===== src/rtl/ssp_frame_peer.sv =====
// ssp_frame_peer: far-end SSP frame peer on PCLK/CLEAR_B; host side SSPFSSIN/SSPRXD in, SSPFSSOUT/SSPTXD/SSPOE_B out; wr_* pushes TX buffer, rd_* pops RX buffer, rx_overrun flags dropped bytes; SSP_PEER_ECHO_EN echoes RX bytes into TX
module ssp_frame_peer #(
  parameter int   DEPTH    = 4,
  parameter logic IDLE_TXD = 1'b0
) (
  input  logic       PCLK,
  input  logic       CLEAR_B,
  input  logic       SSPFSSIN,
  input  logic       SSPRXD,
  output logic       SSPFSSOUT,
  output logic       SSPTXD,
  output logic       SSPOE_B,
  input  logic       wr_valid,
  input  logic [7:0] wr_data,
  output logic       wr_ready,
  output logic       rd_valid,
  output logic [7:0] rd_data,
  input  logic       rd_ready,
  output logic       rx_overrun
);
  localparam int AW = $clog2(DEPTH);
  localparam int CW = AW + 1;
  localparam logic [AW:0] FULL = DEPTH[AW:0];
  typedef enum logic [1:0] {TX_IDLE, TX_SYNC, TX_SHIFT} tx_state_e;
  typedef enum logic {RX_IDLE, RX_RECV} rx_state_e;
  tx_state_e tx_state_q, tx_state_d;
  rx_state_e rx_state_q, rx_state_d;
  logic [7:0] tx_sh_q, tx_sh_d, rx_sh_q, rx_sh_d;
  logic [2:0] tx_bit_q, tx_bit_d, rx_bit_q, rx_bit_d;
  logic fss_q, fss_d, txd_q, txd_d, oe_b_q, oe_b_d, ovr_q, ovr_d;
  logic [7:0] tx_mem_q [DEPTH], tx_mem_d [DEPTH], rx_mem_q [DEPTH], rx_mem_d [DEPTH];
  logic [AW-1:0] tx_wp_q, tx_wp_d, tx_rp_q, tx_rp_d, rx_wp_q, rx_wp_d, rx_rp_q, rx_rp_d;
  logic [AW:0] tx_cnt_q, tx_cnt_d, rx_cnt_q, rx_cnt_d;
  logic tx_full, tx_push, tx_pop, rx_full, rx_push, rx_pop, rx_done, echo;
  logic [7:0] rx_byte, tx_wdata;
  assign rx_done = rx_state_q == RX_RECV && rx_bit_q == 3'd0;
  assign rx_byte = {rx_sh_q[6:0], SSPRXD};
`ifdef SSP_PEER_ECHO_EN
  assign echo = rx_done;
`else
  assign echo = 1'b0;
`endif
  assign tx_full  = tx_cnt_q == FULL;
  assign wr_ready = !tx_full && !echo;
  assign tx_push  = (echo || wr_valid) && !tx_full;
  assign tx_wdata = echo ? rx_byte : wr_data;
  assign tx_pop   = tx_cnt_q != '0 && (tx_state_q == TX_IDLE || (tx_state_q == TX_SHIFT && tx_bit_q == 3'd0));
  assign rx_full  = rx_cnt_q == FULL;
  assign rd_valid = rx_cnt_q != '0;
  assign rd_data  = rx_mem_q[rx_rp_q];
  assign rx_pop   = rd_valid && rd_ready;
  assign rx_push  = rx_done && (!rx_full || rx_pop);
  assign ovr_d    = rx_done && rx_full && !rx_pop;
  assign SSPFSSOUT  = fss_q;
  assign SSPTXD     = txd_q;
  assign SSPOE_B    = oe_b_q;
  assign rx_overrun = ovr_q;
  always_comb begin
    tx_mem_d = tx_mem_q;
    rx_mem_d = rx_mem_q;
    if (tx_push) tx_mem_d[tx_wp_q] = tx_wdata;
    if (rx_push) rx_mem_d[rx_wp_q] = rx_byte;
    tx_wp_d  = tx_push ? tx_wp_q + AW'(1) : tx_wp_q;
    tx_rp_d  = tx_pop ? tx_rp_q + AW'(1) : tx_rp_q;
    tx_cnt_d = tx_cnt_q + CW'(tx_push) - CW'(tx_pop);
    rx_wp_d  = rx_push ? rx_wp_q + AW'(1) : rx_wp_q;
    rx_rp_d  = rx_pop ? rx_rp_q + AW'(1) : rx_rp_q;
    rx_cnt_d = rx_cnt_q + CW'(rx_push) - CW'(rx_pop);
  end
  always_comb begin
    tx_state_d = tx_state_q;
    tx_sh_d    = tx_sh_q;
    tx_bit_d   = tx_bit_q;
    fss_d      = fss_q;
    txd_d      = txd_q;
    oe_b_d     = oe_b_q;
    case (tx_state_q)
      TX_IDLE: if (tx_pop) begin
        tx_sh_d    = tx_mem_q[tx_rp_q];
        fss_d      = 1'b1;
        tx_state_d = TX_SYNC;
      end
      TX_SYNC: begin
        fss_d      = 1'b0;
        oe_b_d     = 1'b0;
        txd_d      = tx_sh_q[7];
        tx_sh_d    = {tx_sh_q[6:0], 1'b0};
        tx_bit_d   = 3'd7;
        tx_state_d = TX_SHIFT;
      end
      TX_SHIFT: if (tx_bit_q != 3'd0) begin
        txd_d    = tx_sh_q[7];
        tx_sh_d  = {tx_sh_q[6:0], 1'b0};
        tx_bit_d = tx_bit_q - 3'd1;
      end else begin
        txd_d      = IDLE_TXD;
        oe_b_d     = 1'b1;
        fss_d      = tx_pop;
        tx_sh_d    = tx_pop ? tx_mem_q[tx_rp_q] : tx_sh_q;
        tx_state_d = tx_pop ? TX_SYNC : TX_IDLE;
      end
      default: tx_state_d = TX_IDLE;
    endcase
  end
  always_comb begin
    rx_state_d = rx_state_q;
    rx_sh_d    = rx_sh_q;
    rx_bit_d   = rx_bit_q;
    if (rx_state_q == RX_IDLE) begin
      rx_state_d = SSPFSSIN ? RX_RECV : RX_IDLE;
      rx_bit_d   = 3'd7;
    end else begin
      rx_sh_d    = rx_byte;
      rx_bit_d   = rx_bit_q - 3'd1;
      rx_state_d = rx_done ? RX_IDLE : RX_RECV;
    end
  end
  always_ff @(posedge PCLK or negedge CLEAR_B)
    if (!CLEAR_B) begin
      tx_state_q <= TX_IDLE;
      rx_state_q <= RX_IDLE;
      tx_sh_q    <= '0;
      rx_sh_q    <= '0;
      tx_bit_q   <= '0;
      rx_bit_q   <= '0;
      fss_q      <= 1'b0;
      txd_q      <= IDLE_TXD;
      oe_b_q     <= 1'b1;
      ovr_q      <= 1'b0;
      tx_mem_q   <= '{default: '0};
      rx_mem_q   <= '{default: '0};
      tx_wp_q    <= '0;
      tx_rp_q    <= '0;
      tx_cnt_q   <= '0;
      rx_wp_q    <= '0;
      rx_rp_q    <= '0;
      rx_cnt_q   <= '0;
    end else begin
      tx_state_q <= tx_state_d;
      rx_state_q <= rx_state_d;
      tx_sh_q    <= tx_sh_d;
      rx_sh_q    <= rx_sh_d;
      tx_bit_q   <= tx_bit_d;
      rx_bit_q   <= rx_bit_d;
      fss_q      <= fss_d;
      txd_q      <= txd_d;
      oe_b_q     <= oe_b_d;
      ovr_q      <= ovr_d;
      tx_mem_q   <= tx_mem_d;
      rx_mem_q   <= rx_mem_d;
      tx_wp_q    <= tx_wp_d;
      tx_rp_q    <= tx_rp_d;
      tx_cnt_q   <= tx_cnt_d;
      rx_wp_q    <= rx_wp_d;
      rx_rp_q    <= rx_rp_d;
      rx_cnt_q   <= rx_cnt_d;
    end
endmodule

===== config.mk =====
export PLATFORM = ihp-sg13g2
export DESIGN_NAME = ssp_frame_peer
export DESIGN_NICKNAME = d
export VERILOG_FILES = /design/src/rtl/ssp_frame_peer.sv
export SDC_FILE = /design/constraint.sdc
export NUM_CORES = 1
export LEC_CHECK = 0
export ABC_AREA = 1
export CAP_MARGIN = 15
export CORE_ASPECT_RATIO = 1.4
export CORE_MARGIN = 30
export CORE_UTILIZATION = 35
export CTS_CLUSTER_DIAMETER = 100
export DETAILED_ROUTE_END_ITERATION = 10
export DONT_BUFFER_PORTS = 1
export HOLD_SLACK_MARGIN = 0.1
export SYNTH_ARGS = -nofsm -noshare
export SYNTH_HDL_FRONTEND = slang
export SYNTH_SLANG_ARGS = --single-unit

===== constraint.sdc =====
create_clock -name PCLK -period 1.6 [get_ports PCLK]
set_clock_uncertainty 0.1 [all_clocks]
set_input_delay 0 -clock PCLK [delete_from_list [all_inputs] [get_ports PCLK]]
set_output_delay 0 -clock PCLK [all_outputs]
set_load 0.01 [all_outputs]

==> summary.txt, run 1 <==
Status -> finished, violations left
Failing checks -> hold timing, fanout limit
Port Buffers -> 0
CTS Sinks -> 106
Overall global routing resource usage -> 3.991%
Seq/Total Area, Yosys -> 59.34%
DP HPWL -> 9.936 mm
Syn Nets -> 534
First-pass GRT wire length -> 22.24 mm
Distinct cell type count after synthesis -> 25
Worst hold path class -> primary input to asynchronous set/reset pin
Compound-Gate Fraction of Synth Area -> 16.25%
DR vias -> 3472
Vias in the first global route -> 3626
Share of cells above drive strength 1 -> 6.927%
Largest net degree at the start of global routing -> 107
Die Y -> 247.1 um
Area Overhead vs Synth -> 10.76%
Starting density of the core -> 35.53%
Final setup TNS -> 0 ns
Max-slew violations -> 0
Placed Cells -> 527
Die width -> 193.6 um
XOR/XNOR share of the synthesized area -> 2.322%
Mux cell area share after synthesis -> 0%
Final nets -> 573
Die area -> 0.04785 mm^2
CTS buffer count -> 17
Required @ worst endpoint -> 1.68 ns
Max-Cap Viols -> 0
Tap cells -> 0
Fin cells -> 563
Setup violators final -> 0
RD Place Congestion -> 0.4845
Largest buffer count on any clock path -> 2
Number of synthesized register bits -> 106
Fin area -> 0.009693 mm^2
CTS tree -> done
Startpoint class of the critical path -> flop
Power Dens Cells -> 1047 mW/mm^2
GRT Residual Overflow -> 0
Crit-path max FO -> 7
Final hold vios -> 106
Avg Synthesized Cell Area -> 16.83 um^2
Setup CP Type -> flop to flop
Synth Instances -> 520
Setup Buffers After CTS -> 0
Router iterations before antenna repair -> 4
RSZ-0062 raised after global routing -> false
Number of core rows -> 49
Filler Cell Count -> 1515
Leak -> 990.8 nW
Tcrit/Tclk final -> 85.23%
Fmax -> 733.3 MHz
CTS root buf -> buf_8
CTS H-Tree Depth -> 4
Synth Warn # -> 1
Later-pin clock latency in the skew report -> 0.30 ns
Post-DRT Antenna Nets -> 0
Initial antenna violation count -> 0
Main flop type after synthesis -> dfrbpq_1
Vias per cell -> 6.167
Number of max-fanout violations in the final report -> 1
Routed WL -> 13.39 mm
Post-synthesis simple-gate area fraction -> 15.26%
Slew @ Worst Pin -> 0.2903 ns
Hold WS -> -0.2869 ns
Worst endpoint data arrival time -> 1.45 ns
Worst vdd ir -> 0.01161 V
Antenna cells -> 0
Fin util -> 39.36%
Setup crit end kind -> flop
# IOs -> 28
DRC -> 0
Post-CTS Hold Buffers -> 13
DR iter-0 viols -> 142
Core area -> 0.02463 mm^2
Fin crit period -> 1.364 ns
Placed cell area -> 0.008698 mm^2
Main combinational cell family by area after synthesis -> compound AO/OA/AOI/OAI gates
Register clock-pin slew on the reported worst setup and hold paths -> 0.03 ns
Per-cell routed wire length -> 23.78 um
Mapped cell area -> 0.008751 mm^2
Max-Slew Margin vs Limit -> 88.42%
==> flip-flops by register name, summed over array words and instances, names as in the netlist, 2 cells and up <==
| signal | count |
|---|---|
| tx_sh_q | 8 |
| rx_wp_q | 2 |
| tx_bit_q | 3 |
| rx_mem_q | 32 |
| tx_rp_q | 2 |
| tx_state_q | 2 |
| rx_rp_q | 2 |
| rx_sh_q | 7 |
| tx_mem_q | 32 |
| tx_wp_q | 2 |
| rx_cnt_q | 3 |
| tx_cnt_q | 3 |
| rx_bit_q | 3 |
==> layer usage <==
layer / global-route usage, % / share of wire (%) / routed length (um)
Metal4: 0.1098 / 1.4 / 181
Metal2: 10.31 / 57 / 7684
Metal5: 0 / 0.090 / 12
Metal3: 5.969 / 41 / 5509
==> Yosys cell counts (3+ instances only) <==
| cell | number | area (um^2) |
|---|---|---|
| nand2_1 | 117 | 849.1 |
| dfrbpq_1 | 106 | 5193 |
| o21ai_1 | 101 | 916.3 |
| inv_1 | 51 | 277.6 |
| a21oi_1 | 24 | 217.7 |
| a22oi_1 | 16 | 173.6 |
| nor2_1 | 16 | 116.1 |
| nand3_1 | 11 | 99.79 |
| xnor2_1 | 11 | 159.7 |
| buf_1 | 10 | 72.58 |
| a21o_1 | 9 | 114.3 |
| nand2_2 | 9 | 97.98 |
| buf_4 | 7 | 101.6 |
| nor2_2 | 6 | 65.32 |
| buf_2 | 5 | 45.36 |
| inv_2 | 4 | 29.03 |
| buf_8 | 3 | 70.76 |
| xor2_1 | 3 | 43.55 |
==> placed cells by master, fill, tap and decap left out <==
master and instances:
a21oi_1 24, buf_2 3, nor2_1 16, nand3b_1 1, inv_2 4, a22oi_1 16
nand4_1 1, a21o_1 9, inv_1 57, dfrbpq_1 106, nand2_2 9, nand2b_1 2
nand2_1 117, nor2_2 6, xnor2_1 11, buf_1 29, nor3_1 2, nor4_1 1
nor2b_1 2, and2_1 2, dlygate4sd3_1 13, nand3_1 11, o21ai_1 101, buf_8 1
buf_16 16, xor2_1 3
==> cell families after synthesis <==
family	count (synthesis)
simple gates	170
flops	106
xor+xnor	14
buf+inv	80
compound gates	150
==> per-stage QoR <==
step                setup slack [ns]  power [mW]  hold slack (ns)
floorplan                     0.4799       7.360        -0.002992
global placement              0.2972       7.812         0.007831
detailed placement            0.2389       7.928          0.01343
CTS                           0.2297       10.22          -0.2584
global route                 0.07768       10.72          -0.2698
finish                        0.2363       10.15          -0.2869
==> worst max-delay path, cell delays in order, from the launching register on <==
cell	delay (ns)
dfrbpq_1	0.20
nor2_1	0.08
nand2_2	0.08
nand2_2	0.06
nand3_1	0.25
inv_2	0.13
buf_1	0.15
and2_1	0.12
a21o_1	0.07
==> what timing repair did <==
action,4_1_cts,5_1_grt
resized for setup,0,0
setup endpoints to repair,0,0
hold endpoints to repair,161,106
==> where the power goes <==
part           internal, mW  switching (mW)
combinational         0.862            1.48
sequential             5.18           0.391
clock                  1.51           0.734
total                  7.54            2.60
==> worst paths after layout <==
check | from | to | slack [ns] | depth (start not counted)
worst min register to register | rx_mem_q[11] | rx_mem_q[11] | 0.19 | 2
worst min-delay path | CLEAR_B | rx_cnt_q[2] | -0.29 | 0
worst max-delay path | tx_bit_q[0] | tx_sh_q[0] | 0.24 | 8
max in group asynchronous | CLEAR_B | tx_mem_q[18] | 1.61 | 0
worst max register to register | tx_bit_q[0] | tx_sh_q[0] | 0.24 | 8
min in group PCLK | SSPFSSIN | rx_state_q | 0.12 | 2
==> layout make-up <==
class / count / area (um^2) / area share (%)
sequential: 106 / 5193 / 53.58
multi-input combinational: 334 / 2961 / 30.55
inverter: 55 / 306.6 / 3.164
timing repair buffer: 45 / 450.0 / 4.642
clock inverter: 6 / 32.66 / 0.3370
clock buffer: 17 / 749.3 / 7.731
(Power assumes the default switching activity.)
==> run 2: changes to the inputs <==
--- a/config.mk
+++ b/config.mk
@@ -8,2 +8,3 @@
 export ABC_AREA = 1
+export ABC_CLOCK_PERIOD_IN_PS = 1300
 export CAP_MARGIN = 15
==> constraint.sdc (replaced) <==
create_clock -name PCLK -period 1.3 [get_ports PCLK]
set_clock_uncertainty 0.1 [all_clocks]
set_input_delay 0.195 -clock PCLK [delete_from_list [all_inputs] [get_ports PCLK]]
set_output_delay 0.195 -clock PCLK [all_outputs]
set_load 0.01 [all_outputs]
==> run 2 against run 1 <==
Compared with the run above:
- wire length rose by 5.1%
- combinational power is 31% higher
- sequential share of layout area is 1.4 points lower
- clock power grew 24%
- utilization is 1.1 points higher
- clock-buffer cell count unchanged
- global-route usage about the same
- the run still ends with hold timing, fanout limit unresolved
- cell count rose by 3.4%
- first-iteration DRC count rose by 16%
- power increased by 25%
- highest routed layer is now Metal4
- critical path depth unchanged
- via count rose by 4.4%
==> summary.txt, run 2 (synthesis gave the netlist of run 1 again) <==
Status -> finished, violations left
Failing checks -> hold timing, fanout limit
Setup WS post-layout -> 0.03762 ns (-0.1987 ns)
Largest buffer count on any clock path -> 2 (unchanged)
CTS root buf -> buf_8
Critical path's slowest cell -> dfrbpq_2
WL Metal4 -> 345 um (+91%)
Per-cell routed wire length -> 24.18 um (+1.7%)
RSZ-0062 raised after global routing -> true
Power Dens Cells -> 1277 mW/mm^2 (+22%)
GRT Residual Overflow -> 0 (unchanged)
Max-slew violations -> 0 (unchanged)
Fmax -> 792.2 MHz (+8.0%)
Fin cells -> 582 (+3.4%)
Max-Cap Viols -> 0 (unchanged)
Fin util -> 40.48% (+1.1 points)
Leak -> 977.6 nW (-1.3%)
Router iterations before antenna repair -> 4 (unchanged)
Port Buffers -> 0 (unchanged)
Worst hold path class -> primary input to asynchronous set/reset pin
Worst endpoint data arrival time -> 1.33 ns (-0.12 ns)
DR vias -> 3625 (+4.4%)
Setup violators final -> 0 (unchanged)
Worst vdd ir -> 0.02336 V (+100%)
Post-CTS Hold Buffers -> 12 (-1)
CTS tree -> done
CTS Sinks -> 106 (unchanged)
Critical path's most frequent cell -> nor2_2
Crit-path cells -> nor2_2 > nand3_1 > nor2_2 > inv_2 > nor2_2 > nand2_2 > buf_4 > o21ai_1
CTS H-Tree Depth -> 4 (unchanged)
Vias in the first global route -> 3453 (-4.8%)
Commonest non-fill, non-tap cell in the layout -> nand2_1
Core area -> 0.02463 mm^2 (unchanged)
Die width -> 193.6 um (unchanged)
Buffers & Inverters on Critical Path -> 2 (unchanged)
Largest net degree at the start of global routing -> 107 (unchanged)
Share of cells above drive strength 1 -> 11.68% (+4.8 points)
Hold WS -> -0.09001 ns (+0.1969 ns)
Metal2 WL -> 7.947 mm (+3.4%)
Area Overhead vs Synth -> 13.91%
RD Place Congestion -> 0.4850 (+0.10%)
DR iter-0 viols -> 165 (+16%)
Setup crit end kind -> flop
Starting density of the core -> 35.53% (unchanged)
Largest registers -> rx_mem_q (32), tx_mem_q (32), tx_sh_q (8)
CTS buffer count -> 17 (unchanged)
Register clock-pin slew on the reported worst setup and hold paths -> 0.03 ns (about the same)
# IOs -> 28 (unchanged)
Later-pin clock latency in the skew report -> 0.30 ns (about the same)
Max-Slew Margin vs Limit -> 91.79% (+3.4 points)
Crit-path leading delay family -> simple AND/OR/NAND/NOR gates
DRC -> 0 (unchanged)
Crit-path max FO -> 8 (+1)
Peak per-stage delay on the critical path -> 0.19 ns (-0.06 ns)
Final setup TNS -> 0 ns (unchanged)
Initial antenna violation count -> 0 (unchanged)
Tcrit/Tclk final -> 97.11% (+12 points)
Final nets -> 592 (+3.3%)
Die Y -> 247.1 um (unchanged)
Number of core rows -> 49 (unchanged)
Overall global routing resource usage -> 3.993% (about the same)
Number of max-fanout violations in the final report -> 1 (unchanged)
Required @ worst endpoint -> 1.37 ns (-0.31 ns)
Antenna cells -> 0 (unchanged)
Slew @ Worst Pin -> 0.2058 ns (-0.08453 ns)
Metal3 WL post-DR -> 5.778 mm (+4.9%)
Placed Cells -> 532 (+0.95%)
Tap cells -> 0 (unchanged)
First-pass GRT wire length -> 21.94 mm (-1.4%)
Final hold vios -> 106 (unchanged)
Commonest cells after routing, fill and taps aside -> 116 x nand2_1, 103 x dfrbpq_1, 101 x o21ai_1, 56 x inv_1, 31 x buf_1
Post-DRT Antenna Nets -> 0 (unchanged)
Fin crit period -> 1.262 ns (-0.1013 ns)
Die area -> 0.04785 mm^2 (unchanged)
Setup CP Type -> flop to flop
Startpoint class of the critical path -> flop
Routed WL -> 14.07 mm (+5.1%)
Dpl ws -> 0.01047 ns (-0.2284 ns)
DP HPWL -> 10.00 mm (+0.65%)
Vias per cell -> 6.229 (+1.0%)
## run 2: changes by cell type in the layout (fill, tap and decap cells not counted), moves of 2 or more
| cell | before | now |
|---|---|---|
| buf_2 | 3 | 11 |
| buf_1 | 29 | 31 |
| dfrbpq_2 | 0 | 3 |
| nor2_1 | 16 | 12 |
| buf_4 | 0 | 8 |
| buf_8 | 1 | 3 |
| dfrbpq_1 | 106 | 103 |
| nor2_2 | 6 | 10 |
## run 2: final timing paths
path	start	end	slack, ns	cells after the start
setup / recovery	rx_bit_q[0]	rx_mem_q[22]	0.04	8
setup reg to reg	rx_bit_q[0]	rx_mem_q[22]	0.04	8
hold reg to reg	rx_bit_q[0]	rx_bit_q[0]	0.18	1
min in group PCLK	rx_bit_q[0]	rx_bit_q[0]	0.18	1
max in group asynchronous	CLEAR_B	tx_sh_q[0]	1.13	0
hold / removal	CLEAR_B	rx_bit_q[0]	-0.09	0
## run 2: what timing repair did
item | 4_1_cts | 5_1_grt
resized for setup | 1 | 24
hold endpoints to repair | 151 | 106
pin swaps | 5 | 14
endpoints found under the setup margin | 7 | 53
setup buffers | 0 | 15
## run 2: layer usage
layer	GRT usage (%)	vias up	part of all wire, %
Metal2	10.36	1651	56
Metal3	6.020	66	41
Metal1	-	1908	-
Metal5	0	-	0
Metal4	0	0	2.5
## run 2: worst register-to-register path, stage by stage (launching register included)
cell	delay [ns]
dfrbpq_2	0.19
nor2_2	0.08
nand3_1	0.13
nor2_2	0.11
inv_2	0.06
nor2_2	0.10
nand2_2	0.14
buf_4	0.13
o21ai_1	0.09
## run 2: area by class of cell
type	instances	area, um^2
fillers	1497	14660
flip-flops and latches	106	5198
multi-input cells	334	2996
clock buffers	17	749.3
repair buffers	64	684.0
inverters	55	308.4
clock inverters	6	32.66
## run 2: power by group
| group | switching, mW | total (mW) | internal (mW) |
|---|---|---|---|
| registers | 0.516 | 6.89 | 6.38 |
| logic | 1.86 | 3.06 | 1.19 |
| clock network | 0.928 | 2.78 | 1.85 |
## run 2: metrics by stage
step	power, mW	cell area, um^2
6_report	12.73	9968
5_1_grt	13.40	9968
4_1_cts	12.66	9747
3_5_place_dp	9.801	8767
3_3_place_gp	9.653	8767
2_1_floorplan	9.058	8751
==> run 3: changes to the inputs <==
Settings changed: CELL_PAD_IN_SITES_DETAIL_PLACEMENT set to 0, CELL_PAD_IN_SITES_GLOBAL_PLACEMENT set to 2, GPL_TIMING_DRIVEN set to 0, PLACE_DENSITY_LB_ADDON set to 0.1.
==> run 3 against run 2 <==
Compared with the run above:
- the flow finishes with violations (fanout limit, setup timing)
- clock power increased by 3%
- hold slack improved by 0.28 ns
- via count increased by 6.7%
- clock-buffer cell count unchanged
- first-iteration DRC count increased by 25%
- final area increased by 12%
- power increased by 9.8%
- largest cell class unchanged
- highest routed layer unchanged
==> summary.txt, run 3 (synthesis gave the netlist of run 1 again) <==
Failing checks -> fanout limit, setup timing
Total power -> 13.98 mW (+9.8%)
RD Place Congestion -> 0.4716 (-2.8%)
First-pass GRT wire length -> 27.40 mm (+25%)
Die width -> 193.6 um (unchanged)
Slew @ Worst Pin -> 0.2200 ns (+0.01425 ns)
Register clock-pin slew on the reported worst setup and hold paths -> 0.03 ns (about the same)
Number of max-fanout violations in the final report -> 4 (+3)
Worst vdd ir -> 0.04238 V (+81%)
Area Overhead vs Synth -> 27.08%
# IOs -> 28 (unchanged)
DRC -> 0 (unchanged)
CTS root buf -> buf_8
Worst endpoint data arrival time -> 1.37 ns (+0.04 ns)
Status -> finished, violations left
CTS buffer count -> 17 (unchanged)
Max-Slew Margin vs Limit -> 91.22% (-0.57 points)
GRT Residual Overflow -> 0 (unchanged)
Final nets -> 631 (+6.6%)
DP HPWL -> 12.18 mm (+22%)
Antenna cells -> 0 (unchanged)
Per-cell routed wire length -> 30.28 um (+25%)
Port Buffers -> 0 (unchanged)
Max-slew violations -> 0 (unchanged)
DR iter-0 viols -> 207 (+25%)
Fmax -> 746.9 MHz (-5.7%)
Tap cells -> 0 (unchanged)
RSZ-0062 raised after global routing -> true
Largest net degree at the start of global routing -> 107 (unchanged)
Number of core rows -> 49 (unchanged)
Required @ worst endpoint -> 1.33 ns (-0.04 ns)
Starting density of the core -> 35.53% (unchanged)
Fin util -> 45.16% (+4.7 points)
CTS tree -> done
Max-Cap Viols -> 0 (unchanged)
Power Dens Cells -> 1257 mW/mm^2 (-1.6%)
Router iterations before antenna repair -> 4 (unchanged)
Final hold vios -> 0 (-100%)
Core area -> 0.02463 mm^2 (unchanged)
Die area -> 0.04785 mm^2 (unchanged)
Post-DRT Antenna Nets -> 0 (unchanged)
DR vias -> 3868 (+6.7%)
Commonest cells after routing, fill and taps aside -> 113 x nand2_1, 101 x o21ai_1, 98 x dfrbpq_1, 51 x inv_1, 32 x buf_1
Share of cells above drive strength 1 -> 19.97% (+8.3 points)
Crit-path max FO -> 38 (+30)
Startpoint class of the critical path -> primary input
Overall global routing resource usage -> 5.187% (+1.2 points)
Largest buffer count on any clock path -> 2 (unchanged)
Dpl ws -> -0.3405 ns (-0.3510 ns)
Fin crit period -> 1.339 ns (+0.07657 ns)
Setup violators final -> 6 (+6)
Later-pin clock latency in the skew report -> 0.30 ns (about the same)
Vias in the first global route -> 3940 (+14%)
Setup crit end kind -> asynchronous set/reset pin
CTS Sinks -> 106 (unchanged)
CTS H-Tree Depth -> 4 (unchanged)
Worst hold path class -> flop to flop
Largest registers -> rx_mem_q (32), tx_mem_q (32), tx_sh_q (8)
Commonest non-fill, non-tap cell in the layout -> nand2_1
Leak -> 926.3 nW (-5.2%)
Initial antenna violation count -> 0 (unchanged)
Die Y -> 247.1 um (unchanged)
Vias per cell -> 6.229 (about the same)
Tcrit/Tclk final -> 103.0% (+5.9 points)
Setup CP Type -> primary input to asynchronous set/reset pin
Setup WS post-layout -> -0.03896 ns (-0.07657 ns)
Filler Cell Count -> 1460 (-2.5%)
Routed WL -> 18.81 mm (+34%)
[run 3: changes by cell type in the layout (fill, tap and decap cells not counted), sizes merged]
cell         previous run  this run
buf                    69       105
dlygate4sd3            12        15
[run 3: metrics by stage]
| stage | setup TNS (ns) | hold slack [ns] | instances | area, um^2 |
|---|---|---|---|---|
| final | -0.2258 | 0.1877 | 621 | 11120 |
| after global routing | -1.586 | 0.2019 | 621 | 11120 |
| after CTS | -0.09038 | -0.06957 | 599 | 10430 |
| after detailed placement | -14.92 | 0.1806 | 541 | 8903 |
| after global placement | -3.825 | 0.1727 | 520 | 8751 |
| after floorplan | 0 | 0.1635 | 520 | 8751 |
[run 3: repair_timing]
action | CTS | global route
hold endpoints to repair | 150 | 35
hold buffers | 12 | 6
pin swaps | 13 | 24
gates resized for setup | 70 | 58
endpoints found under the setup margin | 76 | 70
cloned | 0 | 0
setup buffers | 25 | 20
[run 3: metal layers]
metal / global-route usage (%) / wire, um / up-vias
Metal1: - / - / 1988
Metal4: 0.2561 / 585 / 0
Metal2: 14.04 / 11120 / 1822
Metal3: 7.151 / 7100 / 58
Metal5: 0 / 0 / -
[run 3: worst paths after layout]
kind	depth (start not counted)	to	from	slack [ns]
worst min-delay path	2	tx_mem_q[25]	tx_mem_q[25]	0.19
max in group PCLK	9	tx_cnt_q[1]	tx_cnt_q[0]	0.01
worst min register to register	2	tx_mem_q[25]	tx_mem_q[25]	0.19
worst max-delay path	4	tx_bit_q[0]	CLEAR_B	-0.04
worst max register to register	9	tx_cnt_q[1]	tx_cnt_q[0]	0.01
min in group asynchronous	2	rx_mem_q[20]	CLEAR_B	0.48
[run 3: cell type report]
cell class              count  area, um^2  area share [%]
inverters                  55       335.7           3.018
repair buffers             83        1383           12.43
multi-input cells         334        3052           27.44
flip-flops and latches    106        5207           46.83
clock buffers              17       749.3           6.738
plain buffers              20       361.1           3.247
clock inverters             6       32.66          0.2937
[run 3: power breakdown]
| part | internal (mW) | switching, mW |
|---|---|---|
| Clock | 1.86 | 0.990 |
| Sequential | 6.39 | 0.523 |
| Combinational | 1.91 | 2.31 |
[run 3: worst max-delay path, cell delays in order]
cell           delay (ns)
dlygate4sd3_1        0.40
buf_16               0.14
buf_16               0.13
dlygate4sd3_1        0.50
